==> src/rtl/branch_resolve_if.sv <==
// Pipeline-to-branch-unit bundle: ID/EX instruction inputs and resolver responses.
// The pipeline side uses the master modport; branch_resolve uses the slave modport.
interface branch_resolve_if #(
  parameter int unsigned N     = 32,
  parameter int unsigned CNT_W = 16
);
  logic             i_valid;
  logic             i_stall;
  logic             i_kill;
  logic             i_is_br;
  logic             i_is_jal;
  logic             i_is_jalr;
  logic [2:0]       i_funct3;
  logic [N-1:0]     i_pc;
  logic [N-1:0]     i_imm;
  logic [N-1:0]     i_rs1;
  logic [N-1:0]     i_rs2;

  logic             o_redirect;
  logic [N-1:0]     o_target;
  logic [N-1:0]     o_link;
  logic             o_flush;
  logic             o_illegal;
  logic             o_misalign;
  logic [CNT_W-1:0] o_br_cnt;
  logic [CNT_W-1:0] o_tk_cnt;

  modport master (
    output i_valid, i_stall, i_kill, i_is_br, i_is_jal, i_is_jalr, i_funct3,
           i_pc, i_imm, i_rs1, i_rs2,
    input  o_redirect, o_target, o_link, o_flush, o_illegal, o_misalign,
           o_br_cnt, o_tk_cnt
  );

  modport slave (
    input  i_valid, i_stall, i_kill, i_is_br, i_is_jal, i_is_jalr, i_funct3,
           i_pc, i_imm, i_rs1, i_rs2,
    output o_redirect, o_target, o_link, o_flush, o_illegal, o_misalign,
           o_br_cnt, o_tk_cnt
  );
endinterface

==> src/rtl/branch_resolve.sv <==
// EX-stage branch/jump resolver: evaluates conditions, issues a registered redirect and
// squashes SHADOW wrong-path slots afterwards; also counts evaluated and taken branches.
module branch_resolve #(
  parameter int unsigned N      = 32,
  parameter int unsigned SHADOW = 2,
  parameter int unsigned CNT_W  = 16
) (
  input  logic           i_clk,
  input  logic           i_reset,
  branch_resolve_if.slave bus
);

  localparam int unsigned SqW = (SHADOW < 1) ? 1 : $clog2(SHADOW + 1);

  typedef enum logic [0:0] {StRun, StSquash} state_e;

  state_e           state_q;
  logic [SqW-1:0]   sq_cnt_q;
  logic             redirect_q;
  logic [N-1:0]     target_q;
  logic [N-1:0]     link_q;
  logic             illegal_q;
  logic             misalign_q;
  logic [CNT_W-1:0] br_cnt_q;
  logic [CNT_W-1:0] tk_cnt_q;

  logic         sel_jalr, sel_jal, sel_br, is_ctrl;
  logic         cond, bad_f3, taken, do_redirect, do_misalign;
  logic         slt, ult;
  logic [N-1:0] jalr_sum, target_d;

  // Class priority when several flags are set: JALR > JAL > BR.
  always_comb begin
    sel_jalr = bus.i_is_jalr;
    sel_jal  = bus.i_is_jal & ~bus.i_is_jalr;
    sel_br   = bus.i_is_br & ~bus.i_is_jal & ~bus.i_is_jalr;
    is_ctrl  = sel_jalr | sel_jal | sel_br;
  end

  always_comb begin
    slt    = $signed(bus.i_rs1) < $signed(bus.i_rs2);
    ult    = bus.i_rs1 < bus.i_rs2;
    cond   = 1'b0;
    bad_f3 = 1'b0;
    case (bus.i_funct3)
      3'b000:  cond = (bus.i_rs1 == bus.i_rs2);
      3'b001:  cond = (bus.i_rs1 != bus.i_rs2);
      3'b100:  cond = slt;
      3'b101:  cond = ~slt;
      3'b110:  cond = ult;
      3'b111:  cond = ~ult;
      default: bad_f3 = 1'b1;
    endcase
  end

  always_comb begin
    jalr_sum    = bus.i_rs1 + bus.i_imm;
    target_d    = sel_jalr ? {jalr_sum[N-1:1], 1'b0} : (bus.i_pc + bus.i_imm);
    taken       = sel_jalr | sel_jal | (sel_br & cond);
    do_misalign = taken & target_d[1];
    do_redirect = taken & ~target_d[1];
  end

  always_ff @(posedge i_clk) begin
    if (i_reset) begin
      state_q    <= StRun;
      sq_cnt_q   <= '0;
      redirect_q <= 1'b0;
      target_q   <= '0;
      link_q     <= '0;
      illegal_q  <= 1'b0;
      misalign_q <= 1'b0;
      br_cnt_q   <= '0;
      tk_cnt_q   <= '0;
    end else begin
      // Pulses default low; only an accepted instruction in RUN raises them.
      redirect_q <= 1'b0;
      illegal_q  <= 1'b0;
      misalign_q <= 1'b0;
      if (bus.i_kill) begin
        state_q  <= StRun;
        sq_cnt_q <= '0;
      end else if (!bus.i_stall) begin
        unique case (state_q)
          StRun: begin
            if (bus.i_valid && is_ctrl) begin
              target_q   <= target_d;
              redirect_q <= do_redirect;
              misalign_q <= do_misalign;
              illegal_q  <= sel_br & bad_f3;
              if (sel_jal || sel_jalr) link_q <= bus.i_pc + N'(4);
              if (sel_br && br_cnt_q != '1) br_cnt_q <= br_cnt_q + 1'b1;
              if (sel_br && cond && tk_cnt_q != '1) tk_cnt_q <= tk_cnt_q + 1'b1;
              if (do_redirect && SHADOW > 0) begin
                state_q  <= StSquash;
                sq_cnt_q <= SqW'(SHADOW);
              end
            end
          end
          StSquash: begin
            // Wrong-path slots are dropped; leave once the last slot has passed.
            if (sq_cnt_q <= SqW'(1)) begin
              state_q  <= StRun;
              sq_cnt_q <= '0;
            end else begin
              sq_cnt_q <= sq_cnt_q - 1'b1;
            end
          end
          default: begin
            state_q  <= StRun;
            sq_cnt_q <= '0;
          end
        endcase
      end
    end
  end

  assign bus.o_redirect = redirect_q;
  assign bus.o_target   = target_q;
  assign bus.o_link     = link_q;
  assign bus.o_flush    = (state_q == StSquash);
  assign bus.o_illegal  = illegal_q;
  assign bus.o_misalign = misalign_q;
  assign bus.o_br_cnt   = br_cnt_q;
  assign bus.o_tk_cnt   = tk_cnt_q;

endmodule
==> src/flat_wrapper.sv <==
// flat-port wrapper written by rule: the top's interface ports become plain ports
module branch_resolve_flat 
#(
  parameter int unsigned N      = 32,
  parameter int unsigned SHADOW = 2,
  parameter int unsigned CNT_W  = 16
)
  (i_clk, i_reset, bus_i_valid, bus_i_stall, bus_i_kill, bus_i_is_br, bus_i_is_jal, bus_i_is_jalr, bus_i_funct3, bus_i_pc, bus_i_imm, bus_i_rs1, bus_i_rs2, bus_o_redirect, bus_o_target, bus_o_link, bus_o_flush, bus_o_illegal, bus_o_misalign, bus_o_br_cnt, bus_o_tk_cnt);
  branch_resolve_if #(.N(N), .CNT_W(CNT_W)) bus_i ();
  input  logic i_clk;
  input  logic i_reset;
  input wire logic [$bits(bus_i.i_valid)-1:0] bus_i_valid;
  input wire logic [$bits(bus_i.i_stall)-1:0] bus_i_stall;
  input wire logic [$bits(bus_i.i_kill)-1:0] bus_i_kill;
  input wire logic [$bits(bus_i.i_is_br)-1:0] bus_i_is_br;
  input wire logic [$bits(bus_i.i_is_jal)-1:0] bus_i_is_jal;
  input wire logic [$bits(bus_i.i_is_jalr)-1:0] bus_i_is_jalr;
  input wire logic [$bits(bus_i.i_funct3)-1:0] bus_i_funct3;
  input wire logic [$bits(bus_i.i_pc)-1:0] bus_i_pc;
  input wire logic [$bits(bus_i.i_imm)-1:0] bus_i_imm;
  input wire logic [$bits(bus_i.i_rs1)-1:0] bus_i_rs1;
  input wire logic [$bits(bus_i.i_rs2)-1:0] bus_i_rs2;
  output wire logic [$bits(bus_i.o_redirect)-1:0] bus_o_redirect;
  output wire logic [$bits(bus_i.o_target)-1:0] bus_o_target;
  output wire logic [$bits(bus_i.o_link)-1:0] bus_o_link;
  output wire logic [$bits(bus_i.o_flush)-1:0] bus_o_flush;
  output wire logic [$bits(bus_i.o_illegal)-1:0] bus_o_illegal;
  output wire logic [$bits(bus_i.o_misalign)-1:0] bus_o_misalign;
  output wire logic [$bits(bus_i.o_br_cnt)-1:0] bus_o_br_cnt;
  output wire logic [$bits(bus_i.o_tk_cnt)-1:0] bus_o_tk_cnt;
  assign bus_i.i_valid = bus_i_valid;
  assign bus_i.i_stall = bus_i_stall;
  assign bus_i.i_kill = bus_i_kill;
  assign bus_i.i_is_br = bus_i_is_br;
  assign bus_i.i_is_jal = bus_i_is_jal;
  assign bus_i.i_is_jalr = bus_i_is_jalr;
  assign bus_i.i_funct3 = bus_i_funct3;
  assign bus_i.i_pc = bus_i_pc;
  assign bus_i.i_imm = bus_i_imm;
  assign bus_i.i_rs1 = bus_i_rs1;
  assign bus_i.i_rs2 = bus_i_rs2;
  assign bus_o_redirect = bus_i.o_redirect;
  assign bus_o_target = bus_i.o_target;
  assign bus_o_link = bus_i.o_link;
  assign bus_o_flush = bus_i.o_flush;
  assign bus_o_illegal = bus_i.o_illegal;
  assign bus_o_misalign = bus_i.o_misalign;
  assign bus_o_br_cnt = bus_i.o_br_cnt;
  assign bus_o_tk_cnt = bus_i.o_tk_cnt;
  branch_resolve #(.N(N), .SHADOW(SHADOW), .CNT_W(CNT_W)) u_core (.i_clk(i_clk), .i_reset(i_reset), .bus(bus_i));
endmodule
==> config.mk <==
export PLATFORM = ihp-sg13g2
export DESIGN_NAME = branch_resolve_flat
export DESIGN_NICKNAME = d
export VERILOG_FILES = /design/src/rtl/branch_resolve_if.sv /design/src/rtl/branch_resolve.sv /design/src/flat_wrapper.sv
export SDC_FILE = /design/constraint.sdc
export NUM_CORES = 1
export LEC_CHECK = 0
export BUFFER_PORTS_ARGS = -buffer_cell sg13g2_buf_2
export CAP_MARGIN = 20
export CORE_MARGIN = 20
export CORE_UTILIZATION = 62
export DETAILED_ROUTE_END_ITERATION = 7
export HOLD_SLACK_MARGIN = 0.03
export PLACE_DENSITY = 0.95
export SYNTH_ARGS = -nofsm -noshare
export SYNTH_HDL_FRONTEND = slang
export SYNTH_SLANG_ARGS = --single-unit
==> constraint.sdc <==
create_clock -name i_clk -period 5.67 [get_ports i_clk]
set_input_delay 0.8505 -clock i_clk [delete_from_list [all_inputs] [get_ports i_clk]]
set_output_delay 0.8505 -clock i_clk [all_outputs]
set_load 0.02 [all_outputs]
==> impl_results.md, run 1 <==
* Initial DRC Count at ~900
* # DRC at 0
* Clock Skews at approximately 0.0073 ns
* Flop-to-flop setup slack at ~3.2 ns
* Hold Path Cell Cnt at 2
* Register Area at 5000 um2
* Crit. End Element: flip-flop
* Failing checks: fanout limit
* Yosys reg bits at 102
* R2r startpoint: u_core.bus.o_flush$_SDFFE_PP0N_
* Delay-heaviest family, CP: compound AO/OA/AOI/OAI gates
* Final wirelength at 45,500 um
* DP Worst Slack at 2.29 ns
* TNS Setup at 0 ns
* H-tree depth at 4
* Buffers plus inverters on the worst setup path at 2
* Total vias in the final route at 10,800
* Most common cell after layout, fill and taps aside: buf_2
* Via density at 6.35
* Reg2Reg Depth at 9
* Leak at 534 nW
* Final Slew Violations at 0
* R2R Path End: u_core.bus.o_br_cnt[13]$_SDFFE_PP0P_
* Core footprint at 27,200 um2
* I/O Buffers at 238
* Clock transition at path regs at 0.03 ns
* CP max stage delay at 0.34 ns
* Worst hold path class: reg2reg
* Fin nets at roughly 1,800
* Leading cell types in the layout, fill and taps excluded: buf_2 (238), nor2_1 (186), nand2_1 (110)
* Outcome: finished, violations left
* Initial Utilization at 64.3%
* Filler cells at 1,276
* Share of cells above drive strength 1 at about 16%
* Min Tclk post-route at ~3.2 ns
* Avg Cell Area, Syn at 12.5 um2
* Most used cell, CP: o21ai_1
* Sequential-to-total area share from yosys stat at between 20 and 30%
* CTS tree: done
* Cells along the critical path: buf_2 -> buf_1 -> xor2_1 -> nand3_1 -> nor2_1 -> o21ai_1 -> o21ai_1 -> a21o_1 -> a21oi_2 -> nor3_1 -> nor3_1 -> a221oi_1 -> o21ai_1 -> or3_1 -> nand4_1
* Final worst setup slack at 2.51 ns
* Cell Pwr Density at just over 100 nW/um2
* Slowest CP cell: o21ai_1
* Type of the worst setup path: in2reg
* Routed Antenna Nets at 0
* Max Cap Violations at 0
* Post-cts resize count at 0
* First-pass GRT wire length at 69,200 um
* Cts hold-fix bufs at 0
* Worst-Margin Slew at 0.627 ns
* Top FF cell, synth: dfrbpq_1
* Top-area cell type share of the netlist area at roughly 29%
* Post-CTS Setup Bufs at 0
* Initial DRT Pass Iterations at 5
* Clock Tree Buf Depth at 2
* Worst EP required at about 5.8 ns
* # Taps at 0
* Distinct cell type count after synthesis at 36
* Crit path DAT at 3.33 ns
* Wire per inst at between 20 and 30 um
* Setup violators final at 0
* FP Rows at 43
* Initial antenna violation count at 0
* Inserted Diodes at 0
* CTS root buf: buf_8
* Max-fanout violation count at 1
* Largest cells by area after synthesis: dfrbpq_1 (29%), nor2_1 (7.7%), xnor2_1 (7.7%)
* Syn. warnings at 1
* Max VDD drop at 2.53 mV
* Element type at the critical path start: input pin
* Hold EP: u_core.bus.o_target[26]$_SDFFE_PP0P_
* Remaining Overflow, GRT at 0
* Pin count of the biggest net entering global routing at 17
* Cell taking the most area after synthesis: dfrbpq_1
* Hold Crit Start: u_core.bus.o_target[26]$_SDFFE_PP0P_
* Post-Syn Area at 17,500 um2
* Area growth syn-to-layout at 17.4%
* Die height at 208 um
* Die Footprint at 43,300 um2
* Vias in the first global route at between 10,000 and 15,000
* Num CTS Buffers at 17
* Worst relative slew slack at 75.0%
* Clk Latency, worst-skew pair at 0.30 ns
* Ports at 239
* Syn Inst Count at ~1,400
* Count of final hold-check violations at 0
* GRT Util Overall at 13.8%
* Placer Congestion at 0.605
* Area taken by multi-input logic gates at between 10,000 and 15,000 um2
* Tcrit/Tclk final at 55.7%
* Unrepaired setup endpoints after global routing: false
* CP max FO at 8
* Sink Count at 102
* Fmax at 316 MHz
* DIE WIDTH at 208 um
* Post-DP HPWL at around 38,000 um
==> per-layer routing <==
| layer | wire [um] | track usage (%) | share of wire (%) | up-vias |
|---|---|---|---|---|
| Metal5 | 171 | 0 | 0.38 | - |
| Metal4 | 4050 | 1.41 | 8.9 | 19 |
| Metal2 | 23100 | 36.6 | 51 | 4872 |
| Metal1 | - | - | - | 5321 |
| Metal3 | 18200 | 19.5 | 40 | 616 |
==> final cells by class <==
cell class | count | share of cell area (%)
tie | 102 | 3.60
clock inverter | 10 | 0.265
multi-input combinational | 1088 | 53.2
clock buffer | 17 | 3.64
sequential | 102 | 24.3
inverter | 83 | 2.20
timing repair buffer | 302 | 12.8
==> flip-flops by register name, summed over array words and instances (netlist names) <==
register and cells:
u_core.bus.o_link 32, u_core.bus.o_redirect 1, u_core.bus.o_illegal 1, u_core.bus.o_tk_cnt 16, u_core.bus.o_flush 1, u_core.bus.o_misalign 1
u_core.sq_cnt_q 2, u_core.bus.o_br_cnt 16, u_core.bus.o_target 32
==> power breakdown <==
part	switching, W	internal, W
combinational	0.000251	0.000161
clock	0.000234	0.000428
sequential	0.00000770	0.00100
total	0.000493	0.00159
==> tightest hold or removal path, delay by kind of cell, from the launching register on <==
family,cells,cell delay (ns)
AND/OR/NAND/NOR,1,0.04
flip-flops,1,0.17
AO/OA/AOI/OAI,1,0.04
==> logic make-up after synthesis <==
| family | count (synthesis) | synth area share (%) |
|---|---|---|
| AOI/OAI and AO/OA | 287 | 16.7 |
| other | 1 | 0.0414 |
| DFF | 102 | 28.5 |
| xor gates and xnor gates | 141 | 11.7 |
| buffers and inverters | 210 | 8.95 |
| and+or+nand+nor | 641 | 32.1 |
| muxes | 19 | 1.97 |
==> worst max-delay path by stage <==
stage	startpoint	endpoint	slack [ns]	cells after the start
final	bus_i_imm[8]	u_core.bus.o_target[30]$_SDFFE_PP0P_	2.51	15
after global routing	bus_i_pc[2]	u_core.bus.o_link[31]$_SDFFE_PP0P_	2.35	14
after CTS	bus_i_imm[8]	u_core.bus.o_target[30]$_SDFFE_PP0P_	2.59	15
after detailed placement	bus_i_imm[8]	u_core.bus.o_target[30]$_SDFFE_PP0P_	2.29	15
after global placement	bus_i_rs1[25]	u_core.bus.o_tk_cnt[9]$_SDFFE_PP0P_	2.47	14
after floorplan	bus_i_pc[2]	u_core.bus.o_link[31]$_SDFFE_PP0P_	2.55	18
==> synthesized netlist by cell type, types with 10 or more instances <==
library cell / count
a21o_1: 21
a21oi_1: 90
a221oi_1: 33
a22oi_1: 33
and2_1: 25
and4_1: 12
buf_1: 89
buf_2: 24
buf_4: 11
dfrbpq_1: 102
inv_1: 83
mux2_1: 19
nand2_1: 110
nand2b_1: 33
nand3_1: 56
nand4_1: 19
nor2_1: 186
nor2b_1: 42
nor3_1: 67
nor4_1: 22
o21ai_1: 108
or2_1: 26
or3_1: 10
xnor2_1: 93
xor2_1: 48
==> through the flow <==
stage          hold WS [ns]  std cells  utilization [%]  total power [W]  instance area [um2]
3_5_place_dp          0.277       1677             72.6          0.00142                19800
2_1_floorplan         0.283       1502                -          0.00131                18300
3_3_place_gp          0.271       1677             72.6          0.00140                19800
5_1_grt               0.308       1704             75.5          0.00216                20600
6_report              0.285       1704             75.5          0.00208                20600
4_1_cts               0.286       1704             75.5          0.00208                20600
Note: power is estimated with default switching activity, not from simulation.
==> run 2: changes to the inputs <==
- CORE_UTILIZATION: 62 -> 52
- PLACE_DENSITY: 0.95 -> 0.9
- clock period: 5.67 -> 2.9 ns (I/O delays scaled with it)
==> run 2 against run 1 <==
The flow still finishes with violations (fanout limit); first-iteration DRC count fell by 3.3%; worst hold slack got worse by 0.0047 ns; register-to-register slack got worse by 2.5 ns; wire length fell by 2.4%; final cell count rose by 0.29%; largest cell class unchanged; core utilization fell by 12 points; setup slack got worse by 2.3 ns; combinational power rose by 95%.
==> impl_results.md, run 2 (same netlist as run 1, synthesis figures left out) <==
* Outcome: finished, violations left (unchanged)
* Failing checks: fanout limit (unchanged)
* Clock transition at path regs at 0.03 ns (about the same)
* Max VDD drop at 3.73 mV (was 2.53 mV)
* Die Footprint at 50,000 um2 (was 43,300 um2)
* Type of the worst setup path: in2reg (unchanged)
* Initial DRC Count at 872 (was 902)
* Min Tclk post-route at between 2 and 3 ns
* CP Launch Point: bus_i_pc[2] (was bus_i_imm[8])
* Total vias in the final route at 10,600 (was 10,800)
* FP Rows at 47 (was 43)
* Metal4 GRT Util at 0.505% (was 1.41%)
* H-tree depth at 4 (unchanged)
* Worst hold path class: reg2reg (unchanged)
* Crit. End Element: flip-flop (unchanged)
* Via density at 6.20 (was 6.35)
* Clock Tree Buf Depth at 2 (unchanged)
* Post-CTS Setup Bufs at 0 (unchanged)
* Element type at the critical path start: input pin (unchanged)
* Unrepaired setup endpoints after global routing: false (unchanged)
* CP max FO at 8 (unchanged)
* Final worst setup slack at 0.242 ns (was 2.51 ns)
* Post-route insts no fill at 1,709 (was 1,704)
* Fmax at about 380 MHz
* # DRC at 0 (unchanged)
* I/O Buffers at 238 (unchanged)
* Post-placement cell count at 1,682 (was 1,677)
* Hold Crit Start: u_core.bus.o_target[26]$_SDFFE_PP0P_ (unchanged)
* Sequential Power Share at 48.6% (was 48.4%)
* Final Core Density at 63.3% (was 75.5%)
* Clk Latency, worst-skew pair at 0.30 ns (about the same)
* CTS root buf: buf_8 (unchanged)
* Post-DP HPWL at 37,400 um (was 37,600 um)
* Comb pwr share at 19.8% (about the same)
* Placer Congestion at 0.600 (was 0.605)
* Wire per inst at 26.0 um (was 26.7 um)
* Initial antenna violation count at 0 (unchanged)
* Final Slew Violations at 0 (unchanged)
* Max-fanout violation count at 1 (unchanged)
* P_int at 0.00311 W (was 0.00159 W)
* Setup violators final at 0 (unchanged)
* Net Sw Power at 0.000949 W (was 0.000493 W)
* Routed Antenna Nets at 0 (unchanged)
* Tcrit/Tclk final at 91.6%
* Busiest layer in global routing: Metal2 (unchanged)
* DIE WIDTH at 224 um (was 208 um)
* Worst EP required at 3.06 ns (was 5.84 ns)
* Post-cts resize count at 0 (unchanged)
* Metal3 Use GR at 17.2% (was 19.5%)
* Worst relative slew slack at 86.3% (was 75.0%)
* Leading cell types in the layout, fill and taps excluded: buf_2 (240), nor2_1 (186), nand2_1 (110) (was buf_2 (238), nor2_1 (186), nand2_1 (110))
* TNS Setup at 0 ns (unchanged)
* # Taps at 0 (unchanged)
* Count of final hold-check violations at 0 (unchanged)
* CTS tree: done (unchanged)
* Max Cap Violations at 0 (unchanged)
* Vias in the first global route at 10,100 (was 10,200)
* Grt Metal2 use at 29.8% (was 36.6%)
* DP Worst Slack at -0.0162 ns (was 2.29 ns)
* Initial Utilization at 53.8% (was 64.3%)
* Fin nets at 1,840 (was 1,835)
* Num CTS Buffers at 17 (unchanged)
* Flop-to-flop setup slack at 0.72 ns (was 3.17 ns)
* Worst-Margin Slew at 0.343 ns (was 0.627 ns)
* Sink Count at 102 (unchanged)
* Area growth syn-to-layout at 17.6% (was 17.4%)
* Leak at 851 nW (was 534 nW)
* GRT Util Overall at 11.5% (was 13.8%)
* Clock Skews at 0.0110 ns (was 0.00734 ns)
* Inserted Diodes at 0 (unchanged)
* Core footprint at 32,600 um2 (was 27,200 um2)
* Cell Pwr Density at 197 nW/um2 (was 101 nW/um2)
* Share of cells above drive strength 1 at 15.6% (about the same)
* Crit path DAT at 2.81 ns (was 3.33 ns)
* Ports at 239 (unchanged)
* R2r startpoint: u_core.bus.o_flush$_SDFFE_PP0N_ (unchanged)
* Filler cells at 1,774 (was 1,276)
* Remaining Overflow, GRT at 0 (unchanged)
* Total power at 0.00406 W (was 0.00208 W)
* First-pass GRT wire length at 68,300 um (was 69,200 um)
* Die height at 224 um (was 208 um)
* Final wirelength at 44,400 um (was 45,500 um)
* Most common cell after layout, fill and taps aside: buf_2 (unchanged)
* Pin count of the biggest net entering global routing at 17 (unchanged)
* Share of power burned in the clock network at 31.7% (was 31.8%)
* Sw frac at 23.4% (was 23.7%)
* Cts hold-fix bufs at 0 (unchanged)
* Initial DRT Pass Iterations at 5 (unchanged)
-- run 2: changes by cell type in the layout (fill, tap and decap cells not counted), sizes merged --
cell	change
buf	+5
-- run 2: metal layers --
layer   vias up  wire length, um
Metal5        -               41
Metal4        9             3240
Metal3      518            18800
Metal2     4755            22300
Metal1     5319                -
-- run 2: cell type report --
type	count	area, um2	area share, %
tie cells	102	740	3.59
clock inverters	10	54.4	0.264
flip-flops and latches	102	5000	24.3
multi-input cells	1088	10900	53.1
repair buffers	307	2660	12.9
inverters	83	452	2.19
clock buffers	17	749	3.64
-- run 2: worst paths after layout --
path | to | cells after the start
max | u_core.bus.o_link[31]$_SDFFE_PP0P_ | 14
min | u_core.bus.o_target[26]$_SDFFE_PP0P_ | 2
max reg2reg | u_core.bus.o_br_cnt[13]$_SDFFE_PP0P_ | 9
min reg2reg | u_core.bus.o_target[26]$_SDFFE_PP0P_ | 2
-- run 2: critical path: stages --
cell,delay (ns)
buf_2,0.10
and4_1,0.22
and4_2,0.23
nand4_1,0.23
nor3_2,0.16
and4_1,0.25
and4_1,0.26
nand4_1,0.16
nor3_2,0.10
and4_1,0.24
nand4_1,0.15
xnor2_1,0.12
nor2_2,0.05
nor3_1,0.10
-- run 2: stage by stage --
step / hold slack [ns] / cell area, um2
after floorplan: 0.283 / 18300
after global placement: 0.270 / 19800
after detailed placement: 0.275 / 19800
after CTS: 0.284 / 20600
after global routing: 0.297 / 20600
final: 0.281 / 20600
-- run 2: power by group through the flow --
| stage | clock network [W] | logic, W | registers (W) |
|---|---|---|---|
| floorplan | 0 | 0.000546 | 0.00201 |
| global placement | 0 | 0.000761 | 0.00199 |
| detailed placement | 0 | 0.000785 | 0.00199 |
| CTS | 0.00131 | 0.000790 | 0.00197 |
| global route | 0.00137 | 0.000882 | 0.00197 |
| finish | 0.00129 | 0.000803 | 0.00197 |
==> run 3: changes to the inputs <==
- PLACE_DENSITY: 0.9 -> 0.82
==> run 3 against run 2 <==
The run still ends with fanout limit unresolved; first-iteration DRC count shrank 7.0%; via count fell by 1.7%; sequential share of layout area barely moved; largest power group unchanged.
==> impl_results.md, run 3 (same netlist as run 1, synthesis figures left out) <==
* Num CTS Buffers at 17 (unchanged)
* Fin nets at 1,843 (was 1,840)
* Crit. End Element: flip-flop (unchanged)
* CP max FO at 8 (unchanged)
* Metal4 GRT Util at 0.331% (was 0.505%)
* DIE WIDTH at 224 um (unchanged)
* Sw frac at 23.3% (was 23.4%)
* Net Sw Power at 0.000945 W (was 0.000949 W)
* Clock Skews at 0.0112 ns (was 0.0110 ns)
* Post-route cell area at 20,600 um2 (about the same)
* Unrepaired setup endpoints after global routing: false (unchanged)
* FP Rows at 47 (unchanged)
* Initial antenna violation count at 0 (unchanged)
* Type of the worst setup path: in2reg (unchanged)
* Die Footprint at 50,000 um2 (unchanged)
* Fmax at 372 MHz (was 376 MHz)
* Share of cells above drive strength 1 at 15.5% (was 15.6%)
* Post-DP HPWL at 37,800 um (was 37,400 um)
* Total power at 0.00406 W (about the same)
* Max-fanout violation count at 1 (unchanged)
* Max Cap Violations at 0 (unchanged)
* Grt Metal2 use at 30.3% (was 29.8%)
* Crit path DAT at 2.87 ns (was 2.81 ns)
* Worst-Margin Slew at 0.408 ns (was 0.343 ns)
* Filler cells at 1,824 (was 1,774)
* Post-DP Area at 19,800 um2 (about the same)
* Busiest layer in global routing: Metal2 (unchanged)
* Failing checks: fanout limit (unchanged)
* Hold Path Cell Cnt at 2 (unchanged)
* Most common cell after layout, fill and taps aside: buf_2 (unchanged)
* Remaining Overflow, GRT at 0 (unchanged)
* Max VDD drop at 7.18 mV (was 3.73 mV)
* Hold Crit Start: u_core.bus.o_target[17]$_SDFFE_PP0P_ (was u_core.bus.o_target[26]$_SDFFE_PP0P_)
* Inserted Diodes at 0 (unchanged)
* Area growth syn-to-layout at 17.7% (was 17.6%)
* H-tree depth at 4 (unchanged)
* Wire per inst at 26.1 um (was 26.0 um)
* Die height at 224 um (unchanged)
* Via density at 6.09 (was 6.20)
* Placer Congestion at 0.591 (was 0.600)
* Initial DRT Pass Iterations at 5 (unchanged)
* Initial Utilization at 53.8% (unchanged)
* Min Tclk post-route at 2.69 ns (was 2.66 ns)
* Outcome: finished, violations left (unchanged)
* CTS tree: done (unchanged)
* Reg2Reg Depth at 14 (was 9)
* Element type at the critical path start: input pin (unchanged)
* Sink Count at 102 (unchanged)
* Core footprint at 32,600 um2 (unchanged)
* Hold EP: u_core.bus.o_target[17]$_SDFFE_PP0P_ (was u_core.bus.o_target[26]$_SDFFE_PP0P_)
* Flop-to-flop setup slack at 0.79 ns (was 0.72 ns)
* Tcrit/Tclk final at 92.7% (was 91.6%)
* Routed Antenna Nets at 0 (unchanged)
* Cts hold-fix bufs at 0 (unchanged)
* Post-CTS Setup Bufs at 0 (unchanged)
* # DRC at 0 (unchanged)
* GRT Util Overall at 11.5% (about the same)
* Clock transition at path regs at 0.03 ns (about the same)
* R2R Path End: u_core.bus.o_tk_cnt[10]$_SDFFE_PP0P_ (was u_core.bus.o_br_cnt[13]$_SDFFE_PP0P_)
* Metal3 Use GR at 17.0% (was 17.2%)
* Worst EP required at 3.08 ns (was 3.06 ns)
* First-pass GRT wire length at 67,800 um (was 68,300 um)
* Leak at 837 nW (was 851 nW)
* Count of final hold-check violations at 0 (unchanged)
* Post-cts resize count at 0 (unchanged)
* Ports at 239 (unchanged)
* Pin count of the biggest net entering global routing at 17 (unchanged)
* Final Slew Violations at 0 (unchanged)
* # Taps at 0 (unchanged)
* Clock Tree Buf Depth at 2 (unchanged)
* Sequential Power Share at 48.6% (about the same)
* Initial DRC Count at 811 (was 872)
* Clk Latency, worst-skew pair at 0.30 ns (about the same)
* Cell Pwr Density at 197 nW/um2 (about the same)
* Comb pwr share at 19.8% (about the same)
* Vias in the first global route at 10,000 (was 10,100)
* Setup violators final at 0 (unchanged)
* Worst hold path class: reg2reg (unchanged)
* Final wirelength at 44,600 um (was 44,400 um)
* Share of power burned in the clock network at 31.6% (was 31.7%)
* P_int at 0.00311 W (about the same)
* CTS root buf: buf_8 (unchanged)
* R2r startpoint: u_core.bus.o_tk_cnt[1]$_SDFFE_PP0P_ (was u_core.bus.o_flush$_SDFFE_PP0N_)
* Worst relative slew slack at 83.7% (was 86.3%)
* Total vias in the final route at 10,400 (was 10,600)
* I/O Buffers at 238 (unchanged)
* Leading cell types in the layout, fill and taps excluded: buf_2 (239), nor2_1 (186), nand2_1 (110) (was buf_2 (240), nor2_1 (186), nand2_1 (110))
## run 3: cell types whose count changed in the layout (fill, tap and decap cells not counted)
cell   before  now
buf_2     240  239
buf_1      67   71
## run 3: stage by stage
stage               setup slack (ns)  setup TNS, ns  util [%]  hold WS [ns]  cells
floorplan                      0.196              0         -         0.283   1502
global placement               0.148              0      60.8         0.272   1685
detailed placement         -0.000717      -0.000717      60.8         0.275   1685
CTS                            0.316              0      63.3         0.284   1712
global route                  0.0589              0      63.3         0.299   1712
finish                         0.213              0      63.3         0.284   1712
## run 3: layout make-up
class                   instances  area (um2)  share of cell area [%]
inverters                      83         452                    2.19
flip-flops and latches        102        5000                    24.2
clock inverters                10        54.4                   0.264
repair buffers                310        2680                    13.0
clock buffers                  17         749                    3.63
tie cells                     102         740                    3.59
multi-input cells            1088       10900                    53.1
## run 3: metal layers
layer,vias to the layer above,routed length [um]
Metal3,410,18600
Metal4,2,2610
Metal1,5331,-
Metal2,4683,23400
Metal5,-,0
## run 3: worst max-delay path, cell delays in order
cell and delay [ns]:
buf_2 0.09, xor2_1 0.12, nor4_2 0.16, nand4_1 0.25
nor4_2 0.23, nand3_1 0.16, nor4_1 0.24, a21oi_1 0.16
a21o_1 0.16, a22oi_1 0.13, or3_1 0.24, buf_1 0.19
nand3_1 0.13, mux2_1 0.15
## run 3: worst max path at each step
stage	to	from	cells after the start
6_report	u_core.bus.o_tk_cnt[12]$_SDFFE_PP0P_	bus_i_rs1[25]	14
5_1_grt	u_core.bus.o_tk_cnt[12]$_SDFFE_PP0P_	bus_i_rs1[25]	15
4_1_cts	u_core.bus.o_tk_cnt[12]$_SDFFE_PP0P_	bus_i_rs1[25]	14
3_5_place_dp	u_core.bus.o_tk_cnt[12]$_SDFFE_PP0P_	bus_i_rs1[25]	14
3_3_place_gp	u_core.bus.o_tk_cnt[12]$_SDFFE_PP0P_	bus_i_rs1[25]	14
2_1_floorplan	u_core.bus.o_link[31]$_SDFFE_PP0P_	bus_i_pc[2]	18
## run 3: power by group through the flow
stage / clock (W) / combinational (W) / sequential, W
finish: 0.00128 / 0.000801 / 0.00197
global route: 0.00136 / 0.000881 / 0.00197
CTS: 0.00131 / 0.000791 / 0.00197
detailed placement: 0 / 0.000787 / 0.00199
global placement: 0 / 0.000769 / 0.00199
floorplan: 0 / 0.000546 / 0.00201
